$ cat config.mk
export PLATFORM = asap7
export DESIGN_NAME = led_mode_controller
export DESIGN_NICKNAME = d
export VERILOG_FILES = /design/src/rtl/led_mode_controller.sv
export SDC_FILE = /design/constraint.sdc
export NUM_CORES = 1
export LEC_CHECK = 0
export BUFFER_PORTS_ARGS = -buffer_cell BUFx2_ASAP7_75t_R
export CAP_MARGIN = 40
export CORE_MARGIN = 1.5
export CORE_UTILIZATION = 39
export CORNER = WC
export CTS_BUF_LIST = BUFx4_ASAP7_75t_R
export DETAILED_ROUTE_END_ITERATION = 10
export HOLD_SLACK_MARGIN = 8.0
export PLACE_DENSITY_LB_ADDON = 0.3
export RECOVER_POWER = 50
export REMOVE_ABC_BUFFERS = 1
export SYNTH_ARGS = -nofsm -noshare
export SYNTH_HDL_FRONTEND = slang
export SYNTH_SLANG_ARGS = --single-unit
$ cat constraint.sdc
# times in ps, capacitances in fF
create_clock -name clk -period 790 [get_ports clk]
set_input_delay 79 -clock clk [delete_from_list [all_inputs] [get_ports clk]]
set_output_delay 79 -clock clk [all_outputs]
set_load 1 [all_outputs]
$ cat src/rtl/led_mode_controller.sv
// LED pattern sequencer: debounced buttons select the mode, speed and pause state;
// a programmable down-counter paces the pattern steps.
module led_mode_controller #(
  parameter int unsigned CLK_HZ          = 125000000,
  parameter int unsigned DEBOUNCE_CYCLES = 1250000
) (
  input  logic       clk,
  input  logic       reset,
  input  logic [3:0] btn,
  output logic [3:0] led,
  output logic [1:0] mode,
  output logic [1:0] speed,
  output logic       paused,
  output logic       tick
);

  localparam int unsigned NBTN  = 4;
  localparam int unsigned CNT_W = $clog2(CLK_HZ);
  localparam int unsigned DB_W  = $clog2(DEBOUNCE_CYCLES);

  localparam int unsigned BTN_NEXT  = 0;
  localparam int unsigned BTN_UP    = 1;
  localparam int unsigned BTN_DOWN  = 2;
  localparam int unsigned BTN_PAUSE = 3;

  typedef enum logic [1:0] {
    MODE_BINARY = 2'd0,
    MODE_SCAN   = 2'd1,
    MODE_BLINK  = 2'd2,
    MODE_GRAY   = 2'd3
  } mode_e;

  // Tick reload value for a given speed index.
  function automatic logic [CNT_W-1:0] period_m1(input logic [1:0] s);
    return CNT_W'((CLK_HZ >> s) - 32'd1);
  endfunction

  logic [NBTN-1:0] press;

  // Per-button synchroniser and debouncer; press pulses on an accepted rising level.
  for (genvar g = 0; g < NBTN; g++) begin : g_btn
    logic            s1;
    logic            s2;
    logic            lvl;
    logic            evt;
    logic [DB_W-1:0] cnt;

    always_ff @(posedge clk) begin
      if (reset) begin
        s1  <= 1'b0;
        s2  <= 1'b0;
        lvl <= 1'b0;
        evt <= 1'b0;
        cnt <= '0;
      end else begin
        s1  <= btn[g];
        s2  <= s1;
        evt <= 1'b0;
        if (s2 == lvl) begin
          cnt <= '0;
        end else if (cnt == DB_W'(DEBOUNCE_CYCLES - 1)) begin
          lvl <= s2;
          evt <= s2;
          cnt <= '0;
        end else begin
          cnt <= cnt + DB_W'(1);
        end
      end
    end

    assign press[g] = evt;
  end

  mode_e            mode_q;
  logic [CNT_W-1:0] cnt_q;
  logic             dir_up_q;
  logic [3:0]       gray_b_q;

  logic [1:0]       speed_n_c;
  logic             speed_chg_c;
  logic             expire_c;
  logic [CNT_W-1:0] reload_c;
  mode_e            mode_n_c;
  logic [3:0]       led_init_c;
  logic [3:0]       led_adv_c;
  logic             dir_adv_c;
  logic [3:0]       gray_adv_c;

  assign mode = mode_q;

  // Saturating speed update; simultaneous up and down cancel.
  always_comb begin
    speed_n_c = speed;
    if (press[BTN_UP] && !press[BTN_DOWN] && speed != 2'd3) begin
      speed_n_c = speed + 2'd1;
    end else if (press[BTN_DOWN] && !press[BTN_UP] && speed != 2'd0) begin
      speed_n_c = speed - 2'd1;
    end
  end

  assign speed_chg_c = (speed_n_c != speed);
  assign expire_c    = (cnt_q == '0) && !paused;
  assign reload_c    = period_m1(speed_n_c);
  assign mode_n_c    = mode_e'(mode_q + 2'd1);
  assign led_init_c  = (mode_n_c == MODE_SCAN) ? 4'b0001 : 4'b0000;

  // Next pattern value for the current mode.
  always_comb begin
    led_adv_c  = led;
    dir_adv_c  = dir_up_q;
    gray_adv_c = gray_b_q;
    case (mode_q)
      MODE_BINARY: led_adv_c = led + 4'd1;
      MODE_SCAN: begin
        if (dir_up_q) begin
          if (led[3]) begin
            led_adv_c = 4'b0100;
            dir_adv_c = 1'b0;
          end else begin
            led_adv_c = {led[2:0], 1'b0};
          end
        end else begin
          if (led[0]) begin
            led_adv_c = 4'b0010;
            dir_adv_c = 1'b1;
          end else begin
            led_adv_c = {1'b0, led[3:1]};
          end
        end
      end
      MODE_BLINK: led_adv_c = ~led;
      MODE_GRAY: begin
        gray_adv_c = gray_b_q + 4'd1;
        led_adv_c  = gray_adv_c ^ (gray_adv_c >> 1);
      end
    endcase
  end

  // Mode/pattern state, tick scheduler and pause control.
  always_ff @(posedge clk) begin
    if (reset) begin
      mode_q   <= MODE_BINARY;
      led      <= 4'b0000;
      speed    <= 2'd0;
      paused   <= 1'b0;
      tick     <= 1'b0;
      dir_up_q <= 1'b1;
      gray_b_q <= 4'd0;
      cnt_q    <= period_m1(2'd0);
    end else begin
      tick  <= 1'b0;
      speed <= speed_n_c;
      if (press[BTN_PAUSE]) begin
        paused <= ~paused;
      end
      // A mode change drops any coincident tick and restarts the period.
      if (press[BTN_NEXT]) begin
        mode_q   <= mode_n_c;
        led      <= led_init_c;
        dir_up_q <= 1'b1;
        gray_b_q <= 4'd0;
        cnt_q    <= reload_c;
      end else if (expire_c) begin
        tick     <= 1'b1;
        led      <= led_adv_c;
        dir_up_q <= dir_adv_c;
        gray_b_q <= gray_adv_c;
        cnt_q    <= reload_c;
      end else if (speed_chg_c) begin
        cnt_q    <= reload_c;
      end else if (!paused) begin
        cnt_q    <= cnt_q - CNT_W'(1);
      end
    end
  end

endmodule
# Yosys cells after proc, flatten, opt, wreduce, memory -nomap -nowiden
# Index checks and enable logic that the tools add are counted.
# classes
reduce_logical	27
muxes	17
addsub	11
bitwise	11
shift	1
n_eq_ne	15
# op_table
cell	count
27-bit 2-to-1 mux	4
21-bit by 1-bit adder with 21-bit output (second input constant)	4
21-bit equality test (second input constant)	4
27-bit by 1-bit subtractor with 27-bit output (second input constant)	2
27-bit zero test	1
27-bit by 2-bit right shift with 27-bit output (first input constant)	1
3-bit OR reduction	8
4-bit 2-to-1 mux	4
4-bit case mux with 4 select lines	1
2-bit AND reduction	6
1-bit inverter	9
4-bit by 1-bit adder with 4-bit output (second input constant)	2
1-bit logical AND	5
1-bit 2-to-1 mux	5
2-bit by 1-bit adder with 2-bit output (second input constant)	2
1-bit equality test	4
2-bit by 1-bit equality test with 1-bit output (second input constant)	2
2-bit equality test (second input constant)	2
2-bit 2-to-1 mux	2
4-bit by 1-bit inequality test with 1-bit output (second input constant)	1
4-bit inverter	1
2-bit nonzero test	2
4-bit by 3-bit bitwise XOR with 4-bit output	1
1-bit zero test	3
other kinds (6)	6
# word_totals
ff_bits	142
out_inout_bits	10
in_bits	6

# Logic depth before layout (Yosys ltp)
# Gate-level depths: netlist of run 1.
# depth
word_depth	10
ltp_mapped	8

# Worst setup path after synthesis of run 1
# Ideal clock, no wire load.
# synth_path
path_type	reg-to-reg
start	reg g_btn[2].cnt[0]
end	reg g_btn[2].cnt[20]
t_required_ps	762.4
arrival_time_ps	557.5
path_buffers	0
path_slack_ps	204.8
stages_incl_launch_ff	7
period_less_slack_ps	585.2
cell_sequence	DFFHQNx1 > OR5x2 > OR5x2 > OR5x2 > OR5x1 > XOR2x2 > AND2x4
# synth_between
elab_chain_cells	2
elab_cells_between_ends	3
classes_between	1 x add/sub; 1 x eq/ne; 1 x reduce/logical
# synth_lines
item	line_no	source
start: declaration	46	logic [DB_W-1:0] cnt;
start signal: assignment	66	cnt <= cnt + DB_W'(1);
parallel branches: the longest is 2 deep, another holds 21-bit by 1-bit adder with 21-bit output	--	
# Several ways; the timed one is not identified.
# A chain may end at the register's enable or synchronous reset.

# Worst setup path after layout of run 1
# layout_path
start	reg cnt_q[0]
end	reg cnt_q[11]
# layout_between
elab_chain_cells	5
elab_cells_between_ends	8
classes_between	1 x add/sub; 1 x eq/ne; 4 x mux; 2 x reduce/logical
# layout_lines
item	line_no	source
start: declaration	75	logic [CNT_W-1:0] cnt_q;
start signal: assignment	149	cnt_q <= period_m1(2'd0);
start signal: assignment	162	cnt_q <= reload_c;
start signal: assignment	168	cnt_q <= reload_c;
27-bit by 1-bit subtractor with 27-bit output	172	cnt_q <= cnt_q - CNT_W'(1);
27-bit 2-to-1 mux	171	end else if (!paused) begin
27-bit 2-to-1 mux	169	end else if (speed_chg_c) begin
27-bit 2-to-1 mux	163	end else if (expire_c) begin
27-bit 2-to-1 mux	157	if (press[BTN_NEXT]) begin
# Parallel ways exist; a longest one is shown, timed or not. The select of a mux whose other input is x is not followed.

==> results of run 1 <==
## state kept, by name, summed over array words and instances, names as in the netlist
| signal | flops |
|---|---|
| g_btn.cnt | 84 |
| cnt_q | 27 |
| g_btn.evt | 4 |
| g_btn.lvl | 4 |
| g_btn.s1 | 4 |
| g_btn.s2 | 4 |
| gray_b_q | 4 |
| led | 4 |
| mode | 2 |
| speed | 2 |
| dir_up_q | 1 |
| paused | 1 |
| tick | 1 |
## worst paths after layout
path / endpoint / start / slack [ps]
worst max-delay path: cnt_q[11] / cnt_q[0] / 135
worst min-delay path: g_btn[2].s2 / reset / 16
worst max register to register: cnt_q[11] / cnt_q[0] / 135
worst min register to register: g_btn[0].s2 / g_btn[0].s1 / 67
## synth_stat cells (all sizes together) (2+ instances only)
cell / n
AO21: 25
AND2: 41
OA31: 2
OR4: 20
BUF: 35
AOI21: 12
AO221: 7
NAND2: 77
DFFHQN: 142
AND3: 94
OAI21: 14
OA21: 9
INV: 42
XOR2: 24
AND5: 6
NAND3: 3
OR2: 31
NOR2: 17
AND4: 27
OA211: 12
XNOR2: 23
OR3: 48
OR5: 11
## metrics by stage
step / instances / setup slack [ps] / util (%)
2_1_floorplan: 696 / 205 / -
3_3_place_gp: 830 / 163 / 40.4
5_1_grt: 867 / 111 / 42.0
6_report: 867 / 135 / 42.0
4_1_cts: 867 / 140 / 42.0
3_5_place_dp: 830 / 150 / 40.4
## power breakdown
part	internal [mW]	total (mW)	switching, mW
Combinational	0.00276	0.00675	0.00309
Sequential	0.167	0.168	0.000828
Clock	0.0388	0.107	0.0677
## kinds of logic (layout without fill, tap and decap cells)
| logic type | Yosys count | in the layout |
|---|---|---|
| AND/OR/NAND/NOR | 376 | 376 |
| XOR/XNOR | 47 | 47 |
| flip-flops | 142 | 142 |
| buffers and inverters | 77 | 97 |
| adder cells (fa/ha/maj) | 1 | 1 |
| AO/OA/AOI/OAI | 88 | 88 |
## cell type report
| class | count | area (um2) | share of cell area [%] |
|---|---|---|---|
| clock buffer | 17 | 1.74 | 1.67 |
| clock inverter | 15 | 1.82 | 1.75 |
| inverter | 42 | 1.84 | 1.76 |
| multi-input combinational | 512 | 52.3 | 50.2 |
| sequential | 142 | 41.4 | 39.8 |
| tap | 116 | 3.38 | 3.25 |
| timing repair buffer | 23 | 1.68 | 1.61 |
## worst max-delay path: cells and delay by family (launching register included)
family,cells,cell delay (ps)
and+or+nand+nor,5,491
DFF,1,104
AOI/OAI and AO/OA,1,51
## what timing repair did
action                     4_1_cts  5_1_grt
setup endpoints to repair        0        0
hold endpoints to repair         5        0
hold buffers                     5        0
## layer usage
layer	share of wire (%)	wire [um]
M2	44	679
M4	5.8	90
M6	0	0
M5	1.0	16
M3	49	768
M7	0	0
==> out/qor.yml, run 1 <==
setup_path:
  cp_max_fo: 24
  crit_path_top_delay_cell: "NOR2x1"
  path_class: "register to register"
  max_stage_delay_ps: 114
  crit_chain: "AND5x1 > AND3x1 > AND4x1 > NOR2x1 > OR4x1 > AO32x1"
  required_ps: 896
  reg2reg_depth: 6
  cp-end-kind: "register"
  critPathLaunchType: "register"
  arrival_ps: 761
timing:
  hold_viol: 0
  period_needed_ps: 655
  finalMaxSlewViolations: 0
  fin_hold_ws_ps: 16.1
  final.setup_skew_ps: 9.58
  finalSetupTns_ps: 0
  slew_headroom_pct: 16.1
  rsz0062_at_grt: "false"
  post-route-period-util_pct: 82.9
  setup_violations: 0
  max_slew.worst_pin.slew_ps: 268
  timing.fmax_mhz: 1530
synth:
  synth_top_area_share_pct: 42.2
  yosys.area.top_type: "DFFHQNx1"
  syn_area_per_cell_um2: 0.134
  synth_cell_types: 35
  ys_ff_latch: 142
  syn_area_um2: 98.1
  synthSimpleGateAreaFrac_pct: 35.2
  synth_ff_type: "DFFHQNx1"
  synth_fa_ha_area_share_pct: 0.134
  synth-xor-area-share_pct: 7.69
  async_flop_share_pct: 0
  synth_comb_area_leader: "simple AND/OR/NAND/NOR gates"
  synth_warnings: 1
  syn-instance-count: 731
  synth_compound_area_share_pct: 10.3
  yosysSeqAreaShare_pct: 42.2
  yosys-top-cells-area: "DFFHQNx1, AND3x1, NAND2x1"
run_status:
  outcome: "complete, no violations"
floorplan:
  num_io_pins: 16
  dieArea_um2: 356
  die_w_um: 18.9
  die_y_um: 18.9
  core_area_um2: 248
  rows: 58
  initial_core_util_pct: 39.6
drt:
  antenna_left: 0
  drtIter0Drc: 162
  wire_per_inst_um: 1.79
  firstDrtPassIters: 4
  vias: 6269
  vias_per_cell: 7.23
  route.detailed.drc: 0
  finalWirelength_um: 1560
final_layout:
  fillers: 1160
  layout_common_cells: "DFFHQNx1, AND3x1, NAND2x1"
  diodes: 0
  final_net_count: 744
  final_common_cell: "DFFHQNx1"
  drive_gt1_share_pct: 26.9
  post-route-cell-area_um2: 104
  syn_to_final_growth_pct: 6.19
clocking:
  cts.clk_slew.worst_paths_ps: 37
  cts_setup_buffers: 0
  htree_num_levels: 4
  cts_resized: 0
  numClockSinks: 142
  insertion_delay_ps: 113
  cts-root-buf: "BUFx4"
  cts_tree: "built"
  cts_buffer_depth: 2
  cts_buffers: 17
global_route:
  grt_pass1_wl_um: 2620
  grt-ovfl-total: 0
  grt_max_degree: 27
  gr-usage-all-layers_pct: 5.30
  grt_pass1_vias: 5916
  busiest_layer: "M2"
  use_m3_pct: 10.6
  use_m2_pct: 12.4
  grt_use_m4_pct: 1.73
placed_design:
  place_hpwl_um: 1070
  dpl-instance-area_um2: 100
  place_congestion: 0.553
  port_buffers: 15
power_and_ir_drop:
  leakage_nw: 1330
  ir_drop_mv: 1.37
  power.density_nw_per_um2: 2710
  power_mw: 0.282
run:
  maxCapViolCount: 0
hold_path:
  min_path_type: "input port to register"
  holdPathStages: 3
(Power assumes the default switching activity.)
==> run 2: changes to the inputs <==
--- a/config.mk
+++ b/config.mk
@@ -5,6 +5,7 @@
 export SDC_FILE = /design/constraint.sdc
 export NUM_CORES = 1
 export LEC_CHECK = 0
+export ABC_AREA = 1
 export BUFFER_PORTS_ARGS = -buffer_cell BUFx2_ASAP7_75t_R
 export CAP_MARGIN = 40
 export CORE_MARGIN = 1.5
==> constraint.sdc (replaced) <==
# times in ps, capacitances in fF
create_clock -name clk -period 670 [get_ports clk]
set_input_delay 67 -clock clk [delete_from_list [all_inputs] [get_ports clk]]
set_output_delay 67 -clock clk [all_outputs]
set_load 1 [all_outputs]
==> run 2 against run 1 <==
First-iteration DRC count is 12% lower. Sequential share of layout area is 4.8 points lower. Sequential power is 18% higher. Register-to-register slack worse by 53 ps. Maximum frequency is 11% higher. Flip-flop and latch count stayed put. Critical path type unchanged. Largest cell class unchanged.
==> out/qor.yml, run 2 <==
synth:
  synth_most_common_cell: "DFFHQNx1"
  synth_ff_type: "DFFHQNx1"
  yosys-top-cells-area: "DFFHQNx1, NOR2x1, NAND2x1"
  yosys-top-cells-count: "DFFHQNx1, INVx1, NOR2x1, NAND2x1, AND3x1"
  synth_cell_types: 33
  syn_area_per_cell_um2: 0.122
  synth_fa_ha_area_share_pct: 0
  syn-instance-count: 920
  synth_warnings: 1
  ys_ff_latch: 142
  synthSimpleGateAreaFrac_pct: 35.6
  synth_compound_area_share_pct: 16.6
  yosysSeqAreaShare_pct: 37.0
  synth_comb_area_leader: "simple AND/OR/NAND/NOR gates"
  async_flop_share_pct: 0
  synth-xor-area-share_pct: 3.44
  synth_top_area_share_pct: 37.0
  syn_area_um2: 112
  yosys.area.top_type: "DFFHQNx1"
final_layout:
  drive_gt1_share_pct: 17.0
  largest_register: "g_btn.cnt"
  diodes: 0
  largest_reg_flops: 84
  final_common_cell: "DFFHQNx1"
  reg_top3: "g_btn.cnt (84), cnt_q (27)"
  fillers: 1463
  layout_common_cells: "DFFHQNx1, INVx1, NOR2x1"
  final_net_count: 955
  regArea_um2: 41.4
  multiInputGateArea_um2: 62.0
  syn_to_final_growth_pct: 5.78
clocking:
  numClockSinks: 142
  insertion_delay_ps: 111
  cts_buffers: 17
  cts_resized: 0
  cts_tree: "built"
  cts_buffer_depth: 2
  cts-root-buf: "BUFx4"
  cts.clk_slew.worst_paths_ps: 36
  htree_num_levels: 4
floorplan:
  die_w_um: 19.9
  num_io_pins: 16
  initial_core_util_pct: 39.5
  core_area_um2: 283
  rows: 62
  die_y_um: 19.9
  dieArea_um2: 397
drt:
  finalWirelength_um: 1690
  route.m4.wl_um: 66
  wl_m2_um: 788
  vias_per_cell: 6.48
  m3_length_um: 808
  drtIter0Drc: 143
  wire_per_inst_um: 1.56
  route.detailed.drc: 0
  antenna_left: 0
  vias: 7021
  firstDrtPassIters: 3
placed_design:
  place_congestion: 0.558
  port_buffers: 15
  place_hpwl_um: 1230
setup_path:
  arrival_ps: 692
  critPathLaunchType: "register"
  cp_max_fo: 10
  path_class: "register to register"
  crit_chain: "NAND2x1 > NOR2x2 > NAND2x2 > NOR2x1 > NAND2x2 > OAI21x1 > NOR2x2 > BUFx2 > NAND2x1 > OR3x1"
  path_delay_family: "simple AND/OR/NAND/NOR gates"
  required_ps: 775
  crit_path_top_delay_cell: "DFFHQNx1"
  max_stage_delay_ps: 102
  cp-end-kind: "register"
  critical_path_buf_inv_count: 1
power_and_ir_drop:
  intPower_mw: 0.247
  leakage_nw: 1470
  ir_drop_mv: 0.875
  swShare_pct: 23.1
  power.density_nw_per_um2: 2730
  p_clk_share_pct: 35.4
  pwr-share-seq_pct: 61.6
  combPwrFrac_pct: 2.9
  power_mw: 0.322
  switching_power_mw: 0.0745
global_route:
  gr-usage-all-layers_pct: 5.44
  grt_pass1_wl_um: 2890
  grt-ovfl-total: 0
  grt_max_degree: 21
  grt_pass1_vias: 6562
run_status:
  outcome: "complete, no violations"
timing:
  max_slew.worst_pin.slew_ps: 209
  post-route-period-util_pct: 87.7
  finalMaxSlewViolations: 0
  final.setup_skew_ps: 8.10
  fin_hold_ws_ps: 29.1
  timing.fmax_mhz: 1700
  rsz0062_at_grt: "false"
  period_needed_ps: 587
  setup_violations: 0
  finalSetupTns_ps: 0
  hold_viol: 0
  slew_headroom_pct: 34.7
hold_path:
  min_path_type: "input port to register"
run:
  maxCapViolCount: 0
## run 2: cell types whose count changed in the layout (fill, tap and decap cells not counted), moves of 17 or more
cell | before | now
OR3x1 | 48 | 25
NOR2x1 | 17 | 110
INVx1 | 42 | 141
OR2x2 | 29 | 4
AOI21x1 | 12 | 54
OAI21x1 | 14 | 43
NAND2x1 | 77 | 107
XNOR2x2 | 23 | 4
OA21x2 | 9 | 27
AND3x1 | 94 | 77
## run 2: what timing repair did
action / CTS / global route
setup buffers: 0 / 0
hold buffers: 6 / 3
hold endpoints to repair: 6 / 3
## run 2: cell type report
cell class / count / area share, %
Multi-Input combinational cell: 616 / 52.5
Sequential cell: 142 / 35.0
Inverter: 141 / 5.22
Tap cell: 124 / 3.06
Timing Repair Buffer: 31 / 1.96
Clock buffer: 20 / 1.73
Clock inverter: 10 / 0.567
## run 2: metrics by stage
| stage | instances | worst slack [ps] | util [%] | cell area, um2 |
|---|---|---|---|---|
| finish | 1084 | 82.5 | 41.8 | 118 |
| global route | 1084 | 55.1 | 41.8 | 118 |
| CTS | 1080 | 90.1 | 41.8 | 118 |
| detailed placement | 1044 | 98.0 | 40.7 | 115 |
| global placement | 1044 | 106 | 40.7 | 115 |
| floorplan | 899 | 28.4 | - | 110 |
## run 2: cell families after synthesis
kind of cell / after synthesis
and+or+nand+nor: 422
AOI/OAI and AO/OA: 170
buffers and inverters: 162
DFF: 142
xor gates and xnor gates: 24
## run 2: worst paths after layout
check                                 start            to  slack, ps  depth (start not counted)
worst min register to register  g_btn[1].s1   g_btn[1].s2         65                          1
worst min-delay path                  reset  g_btn[3].lvl         29                          3
worst max register to register     cnt_q[5]      cnt_q[0]         83                         10
worst max-delay path               cnt_q[5]      cnt_q[0]         83                         10
## run 2: power by group through the flow
stage          combinational, mW  clock, mW  sequential, mW
2_1_floorplan            0.00655          0           0.207
3_3_place_gp             0.00893          0           0.207
3_5_place_dp             0.00897          0           0.207
4_1_cts                  0.00945      0.118           0.199
5_1_grt                   0.0101      0.124           0.198
6_report                 0.00951      0.114           0.199
## run 2: worst register-to-register path, delay by kind of cell, from the launching register on
family,cells,stage delay [ps]
AOI/OAI and AO/OA,1,49
buffers and inverters,1,61
DFF,1,102
and+or+nand+nor,8,370
## run 2: routing by layer
metal  up-vias  GRT usage (%)  part of all wire, %
M1        3030              -                    -
M2        3784           13.2                   47
M3         174           10.5                   48
M4          33           1.31                  3.9
M5           0           1.44                  1.8
M6           0              0                    0
M7           -              0                    0
==> run 3: changes to the inputs <==
--- a/config.mk
+++ b/config.mk
@@ -5,7 +5,6 @@
 export SDC_FILE = /design/constraint.sdc
 export NUM_CORES = 1
 export LEC_CHECK = 0
-export ABC_AREA = 1
 export BUFFER_PORTS_ARGS = -buffer_cell BUFx2_ASAP7_75t_R
 export CAP_MARGIN = 40
 export CORE_MARGIN = 1.5
==> constraint.sdc (replaced) <==
# times in ps, capacitances in fF
create_clock -name clk -period 700 [get_ports clk]
set_input_delay 70 -clock clk [delete_from_list [all_inputs] [get_ports clk]]
set_output_delay 70 -clock clk [all_outputs]
set_load 1 [all_outputs]
==> run 3 against run 2 <==
Combinational power fell by 19%. Total power fell by 1.1%. First-iteration DRC count rose by 61%. Critical path type unchanged.
==> out/qor.yml, run 3 (synthesis results as in run 1) <==
floorplan:
  rows: 58
  num_io_pins: 16
  dieArea_um2: 356
  die_w_um: 18.9
  core_area_um2: 248
  die_y_um: 18.9
  initial_core_util_pct: 39.6
final_layout:
  final_net_count: 751
  stdcell_count: 874
  syn_to_final_growth_pct: 6.96
  layout_common_cells: "DFFHQNx1, AND3x1, NAND2x1"
  post-route-cell-area_um2: 105
  drive_gt1_share_pct: 27.6
  diodes: 0
  reg_top3: "g_btn.cnt (84), cnt_q (27)"
  largest_register: "g_btn.cnt"
  final_common_cell: "DFFHQNx1"
  fillers: 1123
  largest_reg_flops: 84
  final_util_pct: 42.3
setup_path:
  critPathLaunchType: "register"
  startpoint: "g_btn[2].cnt[0]"
  r2r-start: "g_btn[2].cnt[0]"
  required_ps: 792
  cp-end-kind: "register"
  path_class: "register to register"
  cp_max_fo: 6
  arrival_ps: 698
drt:
  finalWirelength_um: 1550
  route.detailed.drc: 0
  antenna_left: 0
  vias: 6237
  vias_per_cell: 7.14
  wire_per_inst_um: 1.77
  drtIter0Drc: 230
  firstDrtPassIters: 3
placed_design:
  dp.cells: 833
  dp_slack_ps: 97.3
  port_buffers: 15
  place_congestion: 0.539
  dpl-instance-area_um2: 100
  place_hpwl_um: 1100
timing:
  max_slew.worst_pin.slew_ps: 222
  period_needed_ps: 606
  hold_viol: 0
  rsz0062_at_grt: "false"
  timing.fmax_mhz: 1650
  fin_hold_ws_ps: 28.4
  setup_ws_ps: 93.9
  slew_headroom_pct: 30.8
  finalMaxSlewViolations: 0
  setup_violations: 0
  final.setup_skew_ps: 8.48
  finalSetupTns_ps: 0
  post-route-period-util_pct: 86.6
power_and_ir_drop:
  ir_drop_mv: 1.29
  power_mw: 0.319
  leakage_nw: 1340
  power.density_nw_per_um2: 3040
global_route:
  grt_max_degree: 23
  grt_pass1_vias: 5842
  grt_pass1_wl_um: 2600
  gr-usage-all-layers_pct: 5.28
  grt-ovfl-total: 0
clocking:
  cts.clk_slew.worst_paths_ps: 38
  cts_buffer_depth: 2
  numClockSinks: 142
  cts_tree: "built"
  insertion_delay_ps: 112
  cts_buffers: 17
  cts_setup_buffers: 0
  htree_num_levels: 4
  cts-root-buf: "BUFx4"
run:
  maxCapViolCount: 0
hold_path:
  min_path_type: "input port to register"
  hold_start: "reset"
run_status:
  outcome: "complete, no violations"
[run 3: cell types whose count changed in the layout (fill, tap and decap cells not counted), moves of 13 or more]
cell,change
NAND2x1,-30
OR3x1,+23
INVx1,-99
NOR2x1,-93
OR2x2,+25
OAI21x1,-29
AND3x1,+17
AO21x1,-13
AND4x1,+13
XNOR2x2,+19
AOI21x1,-42
OA21x2,-18
[run 3: layer usage]
metal | routed length (um) | GRT usage, %
M2 | 686 | 12.7
M3 | 740 | 10.2
M4 | 100 | 1.73
M5 | 18 | 1.15
M6 | 0 | 0
M7 | 0 | 0
[run 3: report_power, final]
group          switching [mW]  internal (mW)
Clock                  0.0758         0.0454
Sequential           0.000921          0.189
Combinational         0.00353        0.00331
[run 3: what timing repair did]
item / CTS / global route
gates resized for setup: 0 / 0
hold buffers: 8 / 1
hold endpoints to repair: 8 / 1
[run 3: worst paths after layout]
kind	to	slack [ps]	cells past startpoint
hold / removal	g_btn[2].s2	28	3
setup reg to reg	g_btn[2].cnt[20]	94	6
hold reg to reg	g_btn[2].s2	67	1
setup / recovery	g_btn[2].cnt[20]	94	6
[run 3: critical path, stage by stage, from the launching register on]
cell	delay (ps)
DFFHQNx1	108
OR5x2	100
OR5x2	104
OR5x2	106
OR5x1	86
XOR2x2	57
AND2x4	26
[run 3: final cells by class]
class	instances	area, um2	share of cell area, %
inverter	42	1.84	1.75
multi-input combinational	512	52.3	49.8
tap	116	3.38	3.23
timing repair buffer	30	2.19	2.09
clock buffer	18	1.84	1.75
sequential	142	41.4	39.5
clock inverter	14	1.97	1.88
